## src/rtl/tdm_demux_pkg.sv

```systemverilog
// Shared types and sizing for the 4-slot TDM demultiplexer.
// TDM_DEMUX_PARITY_EN adds an even-parity fifth slot to every frame.
package tdm_demux_pkg;

  typedef enum logic {
    HUNT   = 1'b0,
    LOCKED = 1'b1
  } state_t;

  localparam int SLOTS_DATA = 4;

`ifdef TDM_DEMUX_PARITY_EN
  localparam int SLOTS_FRAME = SLOTS_DATA + 1;
`else
  localparam int SLOTS_FRAME = SLOTS_DATA;
`endif

  localparam int SLOT_W = 3;
  localparam int MISS_W = 3;

  localparam logic [SLOT_W-1:0] LAST_SLOT = SLOT_W'(SLOTS_FRAME - 1);

endpackage

```

## src/rtl/dec_2x4.sv

```systemverilog
// 2-to-4 one-hot decoder with enable; drives the shadow-register capture strobes.
module dec_2x4 (
  input  logic       en,
  input  logic [1:0] sel,
  output logic [3:0] y
);

  always_comb begin
    y = 4'b0000;
    if (en) y[sel] = 1'b1;
  end

endmodule

```

## src/rtl/tdm_demux_4.sv

```systemverilog
// Receiving end of the 4:1 TDM serializer: frame lock, slot capture, lane update.
// Define TDM_DEMUX_PARITY_EN for 5-slot frames carrying even parity in slot 4.
module tdm_demux_4
  import tdm_demux_pkg::*;
#(
  parameter int SYNC_LOSS_LIMIT = 3
) (
  input  logic       clk,
  input  logic       rst_n,
  input  logic       en,
  input  logic       din,
  input  logic       sync,
  output logic [3:0] O,
  output logic       frame_valid,
  output logic       locked,
  output logic       sync_err,
  output logic       par_err
);

  state_t                  state_q, state_d;
  logic [SLOT_W-1:0]       slot_q, slot_d;
  logic [MISS_W-1:0]       miss_q, miss_d, miss_inc;
  logic [SLOTS_DATA-1:0]   shadow_q;
  logic [SLOTS_DATA-1:0]   cap_en;
  logic [SLOTS_DATA-1:0]   frame_bits;
  logic [1:0]              cap_sel;
  logic                    cap_any;
  logic                    load_o;
  logic                    serr_d;
`ifdef TDM_DEMUX_PARITY_EN
  logic                    perr_d;
`endif

  assign miss_inc = miss_q + MISS_W'(1);
  assign locked   = (state_q == LOCKED);

  dec_2x4 u_dec (
    .en  (cap_any),
    .sel (cap_sel),
    .y   (cap_en)
  );

  // Frame as it will look once this edge's capture lands; the last data slot
  // therefore appears directly on O without waiting for the shadow update.
  assign frame_bits = (shadow_q & ~cap_en) | ({SLOTS_DATA{din}} & cap_en);

  always_comb begin
    state_d = state_q;
    slot_d  = slot_q;
    miss_d  = miss_q;
    cap_any = 1'b0;
    cap_sel = slot_q[1:0];
    load_o  = 1'b0;
    serr_d  = 1'b0;
`ifdef TDM_DEMUX_PARITY_EN
    perr_d  = 1'b0;
`endif
    if (en) begin
      case (state_q)
        HUNT: begin
          if (sync) begin
            cap_any = 1'b1;
            cap_sel = 2'd0;
            slot_d  = SLOT_W'(1);
            miss_d  = '0;
            state_d = LOCKED;
          end
        end
        LOCKED: begin
          if (slot_q == '0) begin
            // Flywheel: slot 0 is captured even when the marker is missing.
            cap_any = 1'b1;
            cap_sel = 2'd0;
            slot_d  = SLOT_W'(1);
            if (sync) begin
              miss_d = '0;
            end else if (miss_inc == MISS_W'(SYNC_LOSS_LIMIT)) begin
              state_d = HUNT;
              slot_d  = '0;
              miss_d  = '0;
            end else begin
              miss_d = miss_inc;
            end
          end else if (sync) begin
            // Misplaced marker: restart the frame with this slot as slot 0.
            serr_d  = 1'b1;
            cap_any = 1'b1;
            cap_sel = 2'd0;
            slot_d  = SLOT_W'(1);
            miss_d  = '0;
          end else begin
            cap_any = (slot_q < SLOT_W'(SLOTS_DATA));
            if (slot_q == LAST_SLOT) begin
              slot_d = '0;
`ifdef TDM_DEMUX_PARITY_EN
              if (din == ^shadow_q) load_o = 1'b1;
              else                  perr_d = 1'b1;
`else
              load_o = 1'b1;
`endif
            end else begin
              slot_d = slot_q + SLOT_W'(1);
            end
          end
        end
        default: state_d = HUNT;
      endcase
    end
  end

  always_ff @(posedge clk or negedge rst_n) begin
    if (!rst_n) begin
      state_q     <= HUNT;
      slot_q      <= '0;
      miss_q      <= '0;
      O           <= 4'b0000;
      frame_valid <= 1'b0;
      sync_err    <= 1'b0;
    end else begin
      state_q     <= state_d;
      slot_q      <= slot_d;
      miss_q      <= miss_d;
      frame_valid <= load_o;
      sync_err    <= serr_d;
      if (load_o) O <= frame_bits;
    end
  end

  always_ff @(posedge clk or negedge rst_n) begin
    if (!rst_n) begin
      shadow_q <= '0;
    end else begin
      for (int k = 0; k < SLOTS_DATA; k++) begin
        if (cap_en[k]) shadow_q[k] <= din;
      end
    end
  end

`ifdef TDM_DEMUX_PARITY_EN
  always_ff @(posedge clk or negedge rst_n) begin
    if (!rst_n) par_err <= 1'b0;
    else        par_err <= perr_d;
  end
`else
  assign par_err = 1'b0;
`endif

endmodule
```

## config.mk

```make
export PLATFORM = ihp-sg13g2
export DESIGN_NAME = tdm_demux_4
export DESIGN_NICKNAME = d
export VERILOG_FILES = /design/src/rtl/tdm_demux_pkg.sv /design/src/rtl/dec_2x4.sv /design/src/rtl/tdm_demux_4.sv
export SDC_FILE = /design/constraint.sdc
export NUM_CORES = 1
export LEC_CHECK = 0
export BUFFER_PORTS_ARGS = -buffer_cell sg13g2_buf_4
export CORE_AREA = 18 18 81 84
export DETAILED_ROUTE_END_ITERATION = 10
export DIE_AREA = 0 0 99 102
export SLEW_MARGIN = 40
export SYNTH_ARGS = -nofsm -noshare
export SYNTH_HDL_FRONTEND = slang
export SYNTH_HIERARCHICAL = 1
export SYNTH_SLANG_ARGS = --single-unit
export TNS_END_PERCENT = 10
```

## constraint.sdc

```tcl
create_clock -name clk -period 1.6 [get_ports clk]
set_clock_uncertainty 0.15 [all_clocks]
set_input_delay 0.16 -clock clk [delete_from_list [all_inputs] [get_ports clk]]
set_output_delay 0.16 -clock clk [all_outputs]
set_load 0.1 [all_outputs]
```

==> impl_metrics.toml, run 1 <==
[cells_and_area]
fillerInstances = 252
fin_nets = 104
layout-drive-gt1-share_pct = 20.0
syn_to_final_growth_pct = 16.3
most_common_cell_after_layout_fill_and_taps_aside = "sg13g2_dfrbpq_1"
n_antenna_cell = 0
final_cell_mix = "sg13g2_dfrbpq_1, sg13g2_buf_4, sg13g2_mux2_1, sg13g2_inv_1, sg13g2_nand2_1"

[detailed_routing]
routed_via_density = 6.41
post_detailed_route_count_of_antenna_violating_nets = 0
dr_total_vias = 641
detailedRoute.firstPassIterationCount = 4
dr.first_iter.drc_count = 59
routed_wirelength_mm = 2.38
route.detailed.drc = 0
detail_route.wl_per_cell_um = 23.8

[pwr]
pwr_density_cell_mw_per_mm2 = 764
cellLeakagePower_nw = 149
vdd_drop_max_mv = 3.57

[cts]
cts.repair_timing.setup_buffer_count = 0
number_of_h_tree_levels = 2
clock_tree_from_tritoncts = "built"
cts-root-buf = "sg13g2_buf_2"
cts_hold_buf = 1
cts.path.max_buffers = 2
clkLatencyLatePin_ns = 0.19
cts-resized-gates = 0
clk_transition_reported_paths_ns = 0.06
cts-buffers-inserted = 5
tritoncts_num_sinks = 17

[timing]
finalWorstPathRequiredPeriod_ns = 1.33
post-route-period-util_pct = 83.2
fmax_ghz = 0.751
worstMarginPinSlew_ns = 0.349
slew_violations = 0
finalSetupViolations = 0
slew_headroom_pct = 86.1
hold_viol = 0
layout_setup_ws_ns = 0.269
setup-tns-final_ns = 0
pins_over_their_fanout_limit = 0
grt_setup_unrepaired = "no"

[critical_path]
worst-endpoint-arrival_ns = 1.25
critPathMaxFanout = 6
reg2reg_depth = 7
setup.worst_path.start_class = "register"
critical_path.slowest_cell = "sg13g2_dfrbpq_1"
ff2ff_setup_slack_ns = 0.27
critical_path.reg2reg.startpoint = "locked$_DFFE_PN0P_"
timing_worst_setup_path_type = "register to register"
cp_capture_type = "register"
peak_per_stage_delay_on_the_critical_path_ns = 0.25
cp_cell_sequence = "inv_1 > o21ai_1 > and2_1 > nor2b_2 > nor2b_2 > mux2_1 > mux2_1"
timing.critical_path.required_ns = 1.52
worstReg2RegEnd = "O[0]$_DFFE_PN0P_"

[logic_synthesis]
ys.warnings.count = 4
syn-mean-instance-area_um2 = 18.9
synth_compound_area_share_pct = 6.91
ys_seq_area_share_pct = 55.7
dominant_combinational_cell_family_by_area_after_synthesis = "simple AND/OR/NAND/NOR gates"
mappedNetlistArea_mm2 = 0.00150
syn_nets = 84
synth.area.mux_share_pct = 10.9
syn-instance-count = 79
post_synth_and_or_nand_nor_area_fraction_pct = 23.4
synth_seq_cells = 17
synthDistinctLibCells = 24
synth_xor_xnor_area_share_pct = 0

[min_path]
worst_hold_startpoint = "en"
hold_path_depth = 3
worst_hold_path_type = "input pin to register"
hold-path-endpoint = "sync_err$_DFF_PN0_"

[floorplanning]
nWellTaps = 0
start_util_pct = 37.3
height_of_the_die_um = 102
full_die_area_mm2 = 0.0101
number_of_placement_rows = 17
die_w_um = 99
fp.coreArea_mm2 = 0.00401
io-pin-count = 13

[grt]
first_global_vias = 650
grt.overflow.total = 0
first_pass_grt_wire_length_mm = 3.95
pin_count_of_the_biggest_net_entering_global_routing = 9
groute.usage.overall_pct = 3.69
antenna_found_initial = 0

[placement]
port_buffers = 11
place_ws_ns = 0.304
post-dp-hpwl_mm = 1.76
gp_routability_congestion = 0.459

[status]
run_status = "completed"

[run]
max-cap-violations = 0
final cells by class:
class,instances,area (um2),area share (%)
timing repair buffer,15,198,11.4
clock buffer,5,45.4,2.61
multi-input combinational,55,617,35.5
inverter,4,21.8,1.25
clock inverter,3,16.3,0.939
sequential,17,833,47.9
tie,1,7.26,0.418
flip-flops by register name, summed over array words and instances, names as in the netlist:
| register | flops |
|---|---|
| locked | 1 |
| sync_err | 1 |
| miss_q | 3 |
| slot_q | 3 |
| frame_valid | 1 |
| shadow_q | 4 |
| O | 4 |
worst max path at each step:
| stage | from | to | cells past startpoint |
|---|---|---|---|
| final | locked$_DFFE_PN0P_ | O[0]$_DFFE_PN0P_ | 7 |
| after global routing | locked$_DFFE_PN0P_ | O[0]$_DFFE_PN0P_ | 7 |
| after CTS | locked$_DFFE_PN0P_ | O[0]$_DFFE_PN0P_ | 7 |
| after detailed placement | locked$_DFFE_PN0P_ | O[0]$_DFFE_PN0P_ | 7 |
| after global placement | sync | O[0]$_DFFE_PN0P_ | 7 |
| after floorplan | locked$_DFFE_PN0P_ | O[0]$_DFFE_PN0P_ | 7 |
critical path: cells and delay by family (launching register included):
kind / cells / cell delay, ns
buffers and inverters: 1 / 0.09
multiplexers: 2 / 0.28
flip-flops: 1 / 0.25
AND/OR/NAND/NOR: 3 / 0.34
AO/OA/AOI/OAI: 1 / 0.10
kinds of logic (layout without fill, tap and decap cells):
family	count (synthesis)	count (layout)
AOI/OAI and AO/OA	10	10
other	1	1
buffers and inverters	6	27
and+or+nand+nor	36	36
muxes	9	9
DFF	17	17
stage by stage:
step	std cells	cell area (um2)	power [W]	hold WS (ns)	utilization (%)
6_report	100	1740	0.00133	0.0357	43.3
4_1_cts	100	1740	0.00134	0.0263	43.3
2_1_floorplan	79	1500	0.00106	0.101	-
3_3_place_gp	91	1660	0.00117	0.157	41.4
5_1_grt	100	1740	0.00139	0.0163	43.3
3_5_place_dp	91	1660	0.00117	0.162	41.4
layer usage:
| layer | share of wire, % | GRT usage, % | routed length, um |
|---|---|---|---|
| Metal5 | 0 | 0 | 0 |
| Metal3 | 45 | 5.76 | 1080 |
| Metal4 | 2.4 | 0 | 57 |
| Metal2 | 52 | 9.36 | 1240 |
power by group:
part	total [W]	switching, W	internal, W
registers	0.000763	0.0000421	0.000721
clock network	0.000167	0.0000993	0.0000677
logic	0.000399	0.000258	0.000140
total	0.00133	0.000400	0.000929
cell usage after synthesis, drive strengths merged:
master	n	area, um2
dfrbpq	17	833
mux2	9	163
nand2	7	54.4
nor2b	7	70.8
and2	5	45.4
o21ai	5	45.4
inv	4	21.8
nor3	4	36.3
nand2b	3	27.2
nand4	3	32.7
nor2	3	21.8
a22oi	2	21.7
buf	2	16.3
a21o	1	12.7
a21oi	1	9.07
a221oi	1	14.5
and3	1	12.7
and4	1	14.5
nor4	1	21.8
or3	1	12.7
tielo	1	7.26
(Power assumes the default switching activity.)
==> inputs of run 2 (changes only) <==
Settings changed: ABC_AREA set to 1.
Clock period 1.6 ns to 1.1 ns, I/O delays scaled along.
==> impl_metrics.toml, run 2 <==
[detailed_routing]
detailedRoute.firstPassIterationCount = 4
detail_route.wl_per_cell_um = 18.8
post_detailed_route_count_of_antenna_violating_nets = 0
routed_via_density = 5.50
dr.first_iter.drc_count = 42
route.detailed.drc = 0
route.metal4.wl_um = 88
metal2_length_mm = 1.31
dr_total_vias = 709
routed-wl-metal3_mm = 1.03
routed_wirelength_mm = 2.43
top_signal_layer_used = "Metal4"

[timing]
slew_headroom_pct = 89.6
hold_viol = 0
fmax_ghz = 0.916
pins_over_their_fanout_limit = 0
finalSetupViolations = 0
finalWorstPathRequiredPeriod_ns = 1.09
slew_violations = 0
worstMarginPinSlew_ns = 0.262
post-route-period-util_pct = 99.2
grt_setup_unrepaired = "yes"
setup-tns-final_ns = 0
hold_ws_ns = 0.0434

[min_path]
worst_hold_path_type = "input pin to register"
hold_path_depth = 3
hold-path-endpoint = "locked$_DFFE_PN0P_"
worst_hold_startpoint = "en"

[critical_path]
cp-startpoint = "locked$_DFFE_PN0P_"
timing.critical_path.required_ns = 1.02
reg2reg_depth = 7
worstPathBufferInverterCount = 0
critical_path.slowest_cell = "sg13g2_dfrbpq_2"
critPathMaxFanout = 2
timing_worst_setup_path_type = "register to register"
cp_capture_type = "register"
critical_path.reg2reg.startpoint = "locked$_DFFE_PN0P_"
worst-endpoint-arrival_ns = 1.01
critical_path.top_delay_family = "simple AND/OR/NAND/NOR gates"
cp_cell_sequence = "nand2_2 > o21ai_1 > nand2_2 > nor2b_2 > mux2_1 > nand2_2 > o21ai_1"
critical-path-top-cell-by-count = "sg13g2_nand2_2"
setup.worst_path.start_class = "register"
ff2ff_setup_slack_ns = 0.008
worstReg2RegEnd = "O[1]$_DFFE_PN0P_"
peak_per_stage_delay_on_the_critical_path_ns = 0.20

[pwr]
vdd_drop_max_mv = 18.4
total_power_w = 0.00224
cellLeakagePower_nw = 140
pwr_density_cell_mw_per_mm2 = 1180

[logic_synthesis]
synthDistinctLibCells = 20
ys_top_cells_by_area = "sg13g2_dfrbpq_1, sg13g2_nand2_1, sg13g2_mux2_1, sg13g2_nand3_1, sg13g2_nor2_1"
post_synth_and_or_nand_nor_area_fraction_pct = 27.8
synth_largest_area_cell = "sg13g2_dfrbpq_1"
ys.warnings.count = 4
synthMostInstantiatedCell = "sg13g2_dfrbpq_1"
syn_nets = 102
dominant_combinational_cell_family_by_area_after_synthesis = "simple AND/OR/NAND/NOR gates"
synth_top_area_share_pct = 53.8
mappedNetlistArea_mm2 = 0.00155
synth_seq_cells = 17
synth_compound_area_share_pct = 6.56
synth_ff_type = "sg13g2_dfrbpq_1"
ys_seq_area_share_pct = 53.8
synth_xor_xnor_area_share_pct = 0
synth_top_cells_by_count = "sg13g2_dfrbpq_1, sg13g2_nand2_1, sg13g2_inv_1"
synth.area.mux_share_pct = 4.69
syn-mean-instance-area_um2 = 16.0
syn-instance-count = 97

[cts]
cts.path.max_buffers = 2
cts-buffers-inserted = 5
clock_tree_from_tritoncts = "built"
number_of_h_tree_levels = 2
clk_transition_reported_paths_ns = 0.05
tritoncts_num_sinks = 17
cts-root-buf = "sg13g2_buf_2"
clkLatencyLatePin_ns = 0.18

[floorplanning]
nWellTaps = 0
io-pin-count = 13
fp.coreArea_mm2 = 0.00401
start_util_pct = 38.6
number_of_placement_rows = 17
full_die_area_mm2 = 0.0101
height_of_the_die_um = 102
die_w_um = 99

[cells_and_area]
final_cell_mix = "sg13g2_dfrbpq_1, sg13g2_nand2_1, sg13g2_inv_1, sg13g2_buf_4, sg13g2_buf_1"
biggest_registers_after_layout = "O x4, shadow_q x4"
most_common_cell_after_layout_fill_and_taps_aside = "sg13g2_dfrbpq_1"
utilization_pct = 47.4
fin_nets = 133
fillerInstances = 253
n_antenna_cell = 0
layout-drive-gt1-share_pct = 30.2
syn_to_final_growth_pct = 22.9

[run]
max-cap-violations = 0

[grt]
pin_count_of_the_biggest_net_entering_global_routing = 9
groute.usage.overall_pct = 3.80
antenna_found_initial = 0
first_global_vias = 712
grt.overflow.total = 0
first_pass_grt_wire_length_mm = 4.04

[placement]
post-dp-hpwl_mm = 1.85
gp_routability_congestion = 0.458
port_buffers = 11

[status]
run_status = "completed"
run 2: cell count changes after synthesis, sizes merged, moves of 4 or more:
| cell | delta |
|---|---|
| nand2 | +13 |
| and2 | -5 |
| mux2 | -5 |
| nand3 | +7 |
| inv | +10 |
| nor2 | +8 |
| a21oi | +4 |
run 2: where the power goes:
part / total [W] / switching (W) / internal, W
combinational: 0.000828 / 0.000536 / 0.000291
sequential: 0.00118 / 0.0000597 / 0.00112
clock: 0.000235 / 0.000137 / 0.0000983
run 2: cell families after synthesis:
| kind of cell | Yosys count |
|---|---|
| AO/OA/AOI/OAI | 11 |
| AND/OR/NAND/NOR | 49 |
| flip-flops | 17 |
| multiplexers | 4 |
| buffers and inverters | 15 |
| other | 1 |
run 2: through the flow:
step / setup WS [ns] / area (um2) / instances
after floorplan: -0.194 / 1560 / 97
after global placement: 0.000449 / 1800 / 119
after detailed placement: -0.0176 / 1800 / 119
after CTS: 0.00145 / 1900 / 129
after global routing: -0.0846 / 1900 / 129
final: 0.00844 / 1900 / 129
run 2: area by class of cell:
cell class | instances | area [um2] | share of cell area [%]
clock buffer | 5 | 45.4 | 2.39
clock inverter | 3 | 16.3 | 0.859
inverter | 14 | 96.2 | 5.06
multi-input combinational | 64 | 619 | 32.5
sequential | 17 | 835 | 43.9
tie | 1 | 7.26 | 0.382
timing repair buffer | 25 | 283 | 14.9
run 2: worst max-delay path by stage:
stage | endpoint | slack (ns) | depth (start not counted)
finish | O[1]$_DFFE_PN0P_ | 0.008 | 7
global route | O[1]$_DFFE_PN0P_ | -0.08 | 7
CTS | O[0]$_DFFE_PN0P_ | 0.001 | 7
detailed placement | O[3]$_DFFE_PN0P_ | -0.02 | 9
global placement | O[2]$_DFFE_PN0P_ | 0.0004 | 9
floorplan | O[2]$_DFFE_PN0P_ | -0.19 | 7
run 2: layer usage:
layer   up-vias  GRT usage, %
Metal5        -             0
Metal3       20          5.69
Metal2      304          9.83
Metal1      385             -
Metal4        0        0.0940
run 2: timing repair:
| action | in CTS | in global routing |
|---|---|---|
| setup endpoints to repair | 3 | 8 |
| endpoints found under the hold margin | 7 | 0 |
| gates resized for setup | 0 | 2 |
| hold buffers | 2 | 0 |
| setup buffers | 0 | 0 |
| pin swaps | 1 | 4 |
run 2: tightest hold or removal path, delay by kind of cell:
kind                   cells  cell delay, ns
buffers and inverters      2            0.17
AOI/OAI and AO/OA          1            0.06
==> inputs of run 3 (changes only) <==
Settings changed: RECOVER_POWER set to 25, SYNTH_HIERARCHICAL 1 to unset.
==> impl_metrics.toml, run 3 <==
[detailed_routing]
routed_via_density = 5.46
routed_wirelength_mm = 2.19
route.metal4.wl_um = 73
dr_total_vias = 601
detail_route.wl_per_cell_um = 19.9
routed-wl-metal3_mm = 1.09
metal2_length_mm = 1.03
post_detailed_route_count_of_antenna_violating_nets = 0
dr.first_iter.drc_count = 42
route.detailed.drc = 0
detailedRoute.firstPassIterationCount = 4

[pwr]
cell_int_power_w = 0.00127
pwr_density_cell_mw_per_mm2 = 1110
netSwitchingFraction_pct = 31.4
power.sequential.fraction_pct = 55.8
power_frac_comb_pct = 30.4
share_clk_of_total_power_pct = 13.8
vdd_drop_max_mv = 6.56
cellLeakagePower_nw = 152
p_sw_w = 0.000582

[floorplanning]
fp.coreArea_mm2 = 0.00401
die_w_um = 99
io-pin-count = 13
number_of_placement_rows = 17
height_of_the_die_um = 102
start_util_pct = 33.8
nWellTaps = 0
full_die_area_mm2 = 0.0101

[cts]
clock_tree_from_tritoncts = "built"
clk_transition_reported_paths_ns = 0.05
clkLatencyLatePin_ns = 0.19
number_of_h_tree_levels = 2
cts-root-buf = "sg13g2_buf_2"
cts.path.max_buffers = 2
tritoncts_num_sinks = 16
cts-buffers-inserted = 5

[logic_synthesis]
mappedNetlistArea_mm2 = 0.00136
synth_ff_type = "sg13g2_dfrbpq_1"
synth_largest_area_cell = "sg13g2_dfrbpq_1"
synth_top_area_share_pct = 57.8
ys.warnings.count = 1
ys_seq_area_share_pct = 57.8
synthMostInstantiatedCell = "sg13g2_dfrbpq_1"
syn_nets = 89
synth_seq_cells = 16
synth_top_cells_by_count = "sg13g2_dfrbpq_1, sg13g2_nand2_1, sg13g2_inv_1"
syn-instance-count = 84
syn-mean-instance-area_um2 = 16.2
synthDistinctLibCells = 21
ys_top_cells_by_area = "sg13g2_dfrbpq_1, sg13g2_nand2_1, sg13g2_nand3_1, sg13g2_nor2_1, sg13g2_inv_1"

[critical_path]
timing.critical_path.required_ns = 1.02
worst-endpoint-arrival_ns = 0.96
cp_capture_type = "register"
critPathMaxFanout = 5
timing_worst_setup_path_type = "register to register"
setup.worst_path.start_class = "register"

[placement]
gp_routability_congestion = 0.473
numPlacedInstances = 96
port_buffers = 11
post-dp-hpwl_mm = 1.61

[timing]
slew_headroom_pct = 91.6
hold_ws_ns = 0.0427
finalWorstPathRequiredPeriod_ns = 1.04
slew_violations = 0
setup-tns-final_ns = 0
hold_viol = 0
pins_over_their_fanout_limit = 0
post-route-period-util_pct = 94.8
worstMarginPinSlew_ns = 0.210
fmax_ghz = 0.959
finalSetupViolations = 0

[min_path]
worst_hold_path_type = "input pin to register"

[grt]
first_global_vias = 613
groute.usage.overall_pct = 3.43
first_pass_grt_wire_length_mm = 3.63
antenna_found_initial = 0
pin_count_of_the_biggest_net_entering_global_routing = 9
grt.overflow.total = 0

[cells_and_area]
most_common_cell_after_layout_fill_and_taps_aside = "sg13g2_nand2_1"
syn_to_final_growth_pct = 23.0
layout-drive-gt1-share_pct = 21.8
flip_flop_count_of_the_largest_register_after_layout = 4
fin_nets = 114
n_antenna_cell = 0
fillerInstances = 261
utilization_pct = 41.6
final_cell_mix = "sg13g2_nand2_1, sg13g2_dfrbpq_1, sg13g2_inv_1, sg13g2_buf_4, sg13g2_nor2_1"
post_layout_nonfiller_instances = 110
regMostFlops = "O"

[status]
run_status = "completed"

[run]
max-cap-violations = 0
run 3: per-layer routing:
| layer | vias to the layer above | share of wire (%) | GRT usage, % |
|---|---|---|---|
| Metal1 | 330 | - | - |
| Metal2 | 255 | 47 | 7.66 |
| Metal3 | 16 | 50 | 6.17 |
| Metal4 | 0 | 3.3 | 0 |
| Metal5 | - | 0 | 0 |
run 3: final timing paths:
| check | from | to | slack (ns) | cells after the start |
|---|---|---|---|---|
| max in group asynchronous | rst_n | slot_q[1]$_DFFE_PN0P_ | 0.20 | 3 |
| setup / recovery | locked$_DFFE_PN0P_ | O[2]$_DFFE_PN0P_ | 0.06 | 6 |
| hold reg to reg | shadow_q[1]$_DFFE_PN0P_ | shadow_q[1]$_DFFE_PN0P_ | 0.15 | 2 |
| setup reg to reg | locked$_DFFE_PN0P_ | O[2]$_DFFE_PN0P_ | 0.06 | 6 |
| min in group asynchronous | rst_n | miss_q[2]$_DFFE_PN0P_ | 0.38 | 2 |
| hold / removal | sync | shadow_q[1]$_DFFE_PN0P_ | 0.04 | 4 |
run 3: logic make-up after synthesis:
kind of cell           count (synthesis)  synth area share, %
AO/OA/AOI/OAI                          9                 6.02
buffers and inverters                 13                 5.88
flip-flops                            16                 57.8
multiplexers                           1                 1.34
other                                  1                0.535
AND/OR/NAND/NOR                       44                 28.5
run 3: area by class of cell:
type / instances / area (um2) / area share (%)
Multi-Input combinational cell: 54 / 486 / 29.1
Sequential cell: 16 / 787 / 47.2
Timing Repair Buffer: 19 / 249 / 14.9
Inverter: 12 / 72.6 / 4.35
Clock buffer: 8 / 67.1 / 4.02
Tie cell: 1 / 7.26 / 0.435
run 3: timing repair:
action / CTS / global route
gates resized for setup: 0 / 1
setup buffers: 0 / 2
endpoints found under the setup margin: 0 / 1
endpoints found under the hold margin: 6 / 0
hold buffers: 4 / 0
run 3: metrics by stage:
stage	setup WS, ns	cell area, um2	power (W)
floorplan	-0.00810	1360	0.00144
global placement	0.0708	1530	0.00159
detailed placement	0.0712	1530	0.00160
CTS	0.0459	1660	0.00186
global route	-0.00367	1670	0.00194
finish	0.0573	1670	0.00186
run 3: power groups by stage:
stage               Combinational, W  Sequential, W  Clock, W
detailed placement          0.000553        0.00105         0
floorplan                   0.000142        0.00130         0
global route                0.000597        0.00105  0.000290
CTS                         0.000564        0.00104  0.000262
finish                      0.000564        0.00104  0.000256
global placement            0.000549        0.00105         0
run 3: critical path, stage by stage (launching register included):
cell             delay [ns]
sg13g2_dfrbpq_2        0.20
sg13g2_nand2_2         0.09
sg13g2_nor3_2          0.16
sg13g2_nand2b_2        0.15
sg13g2_inv_4           0.05
sg13g2_nand3_1         0.08
sg13g2_nand2_1         0.05
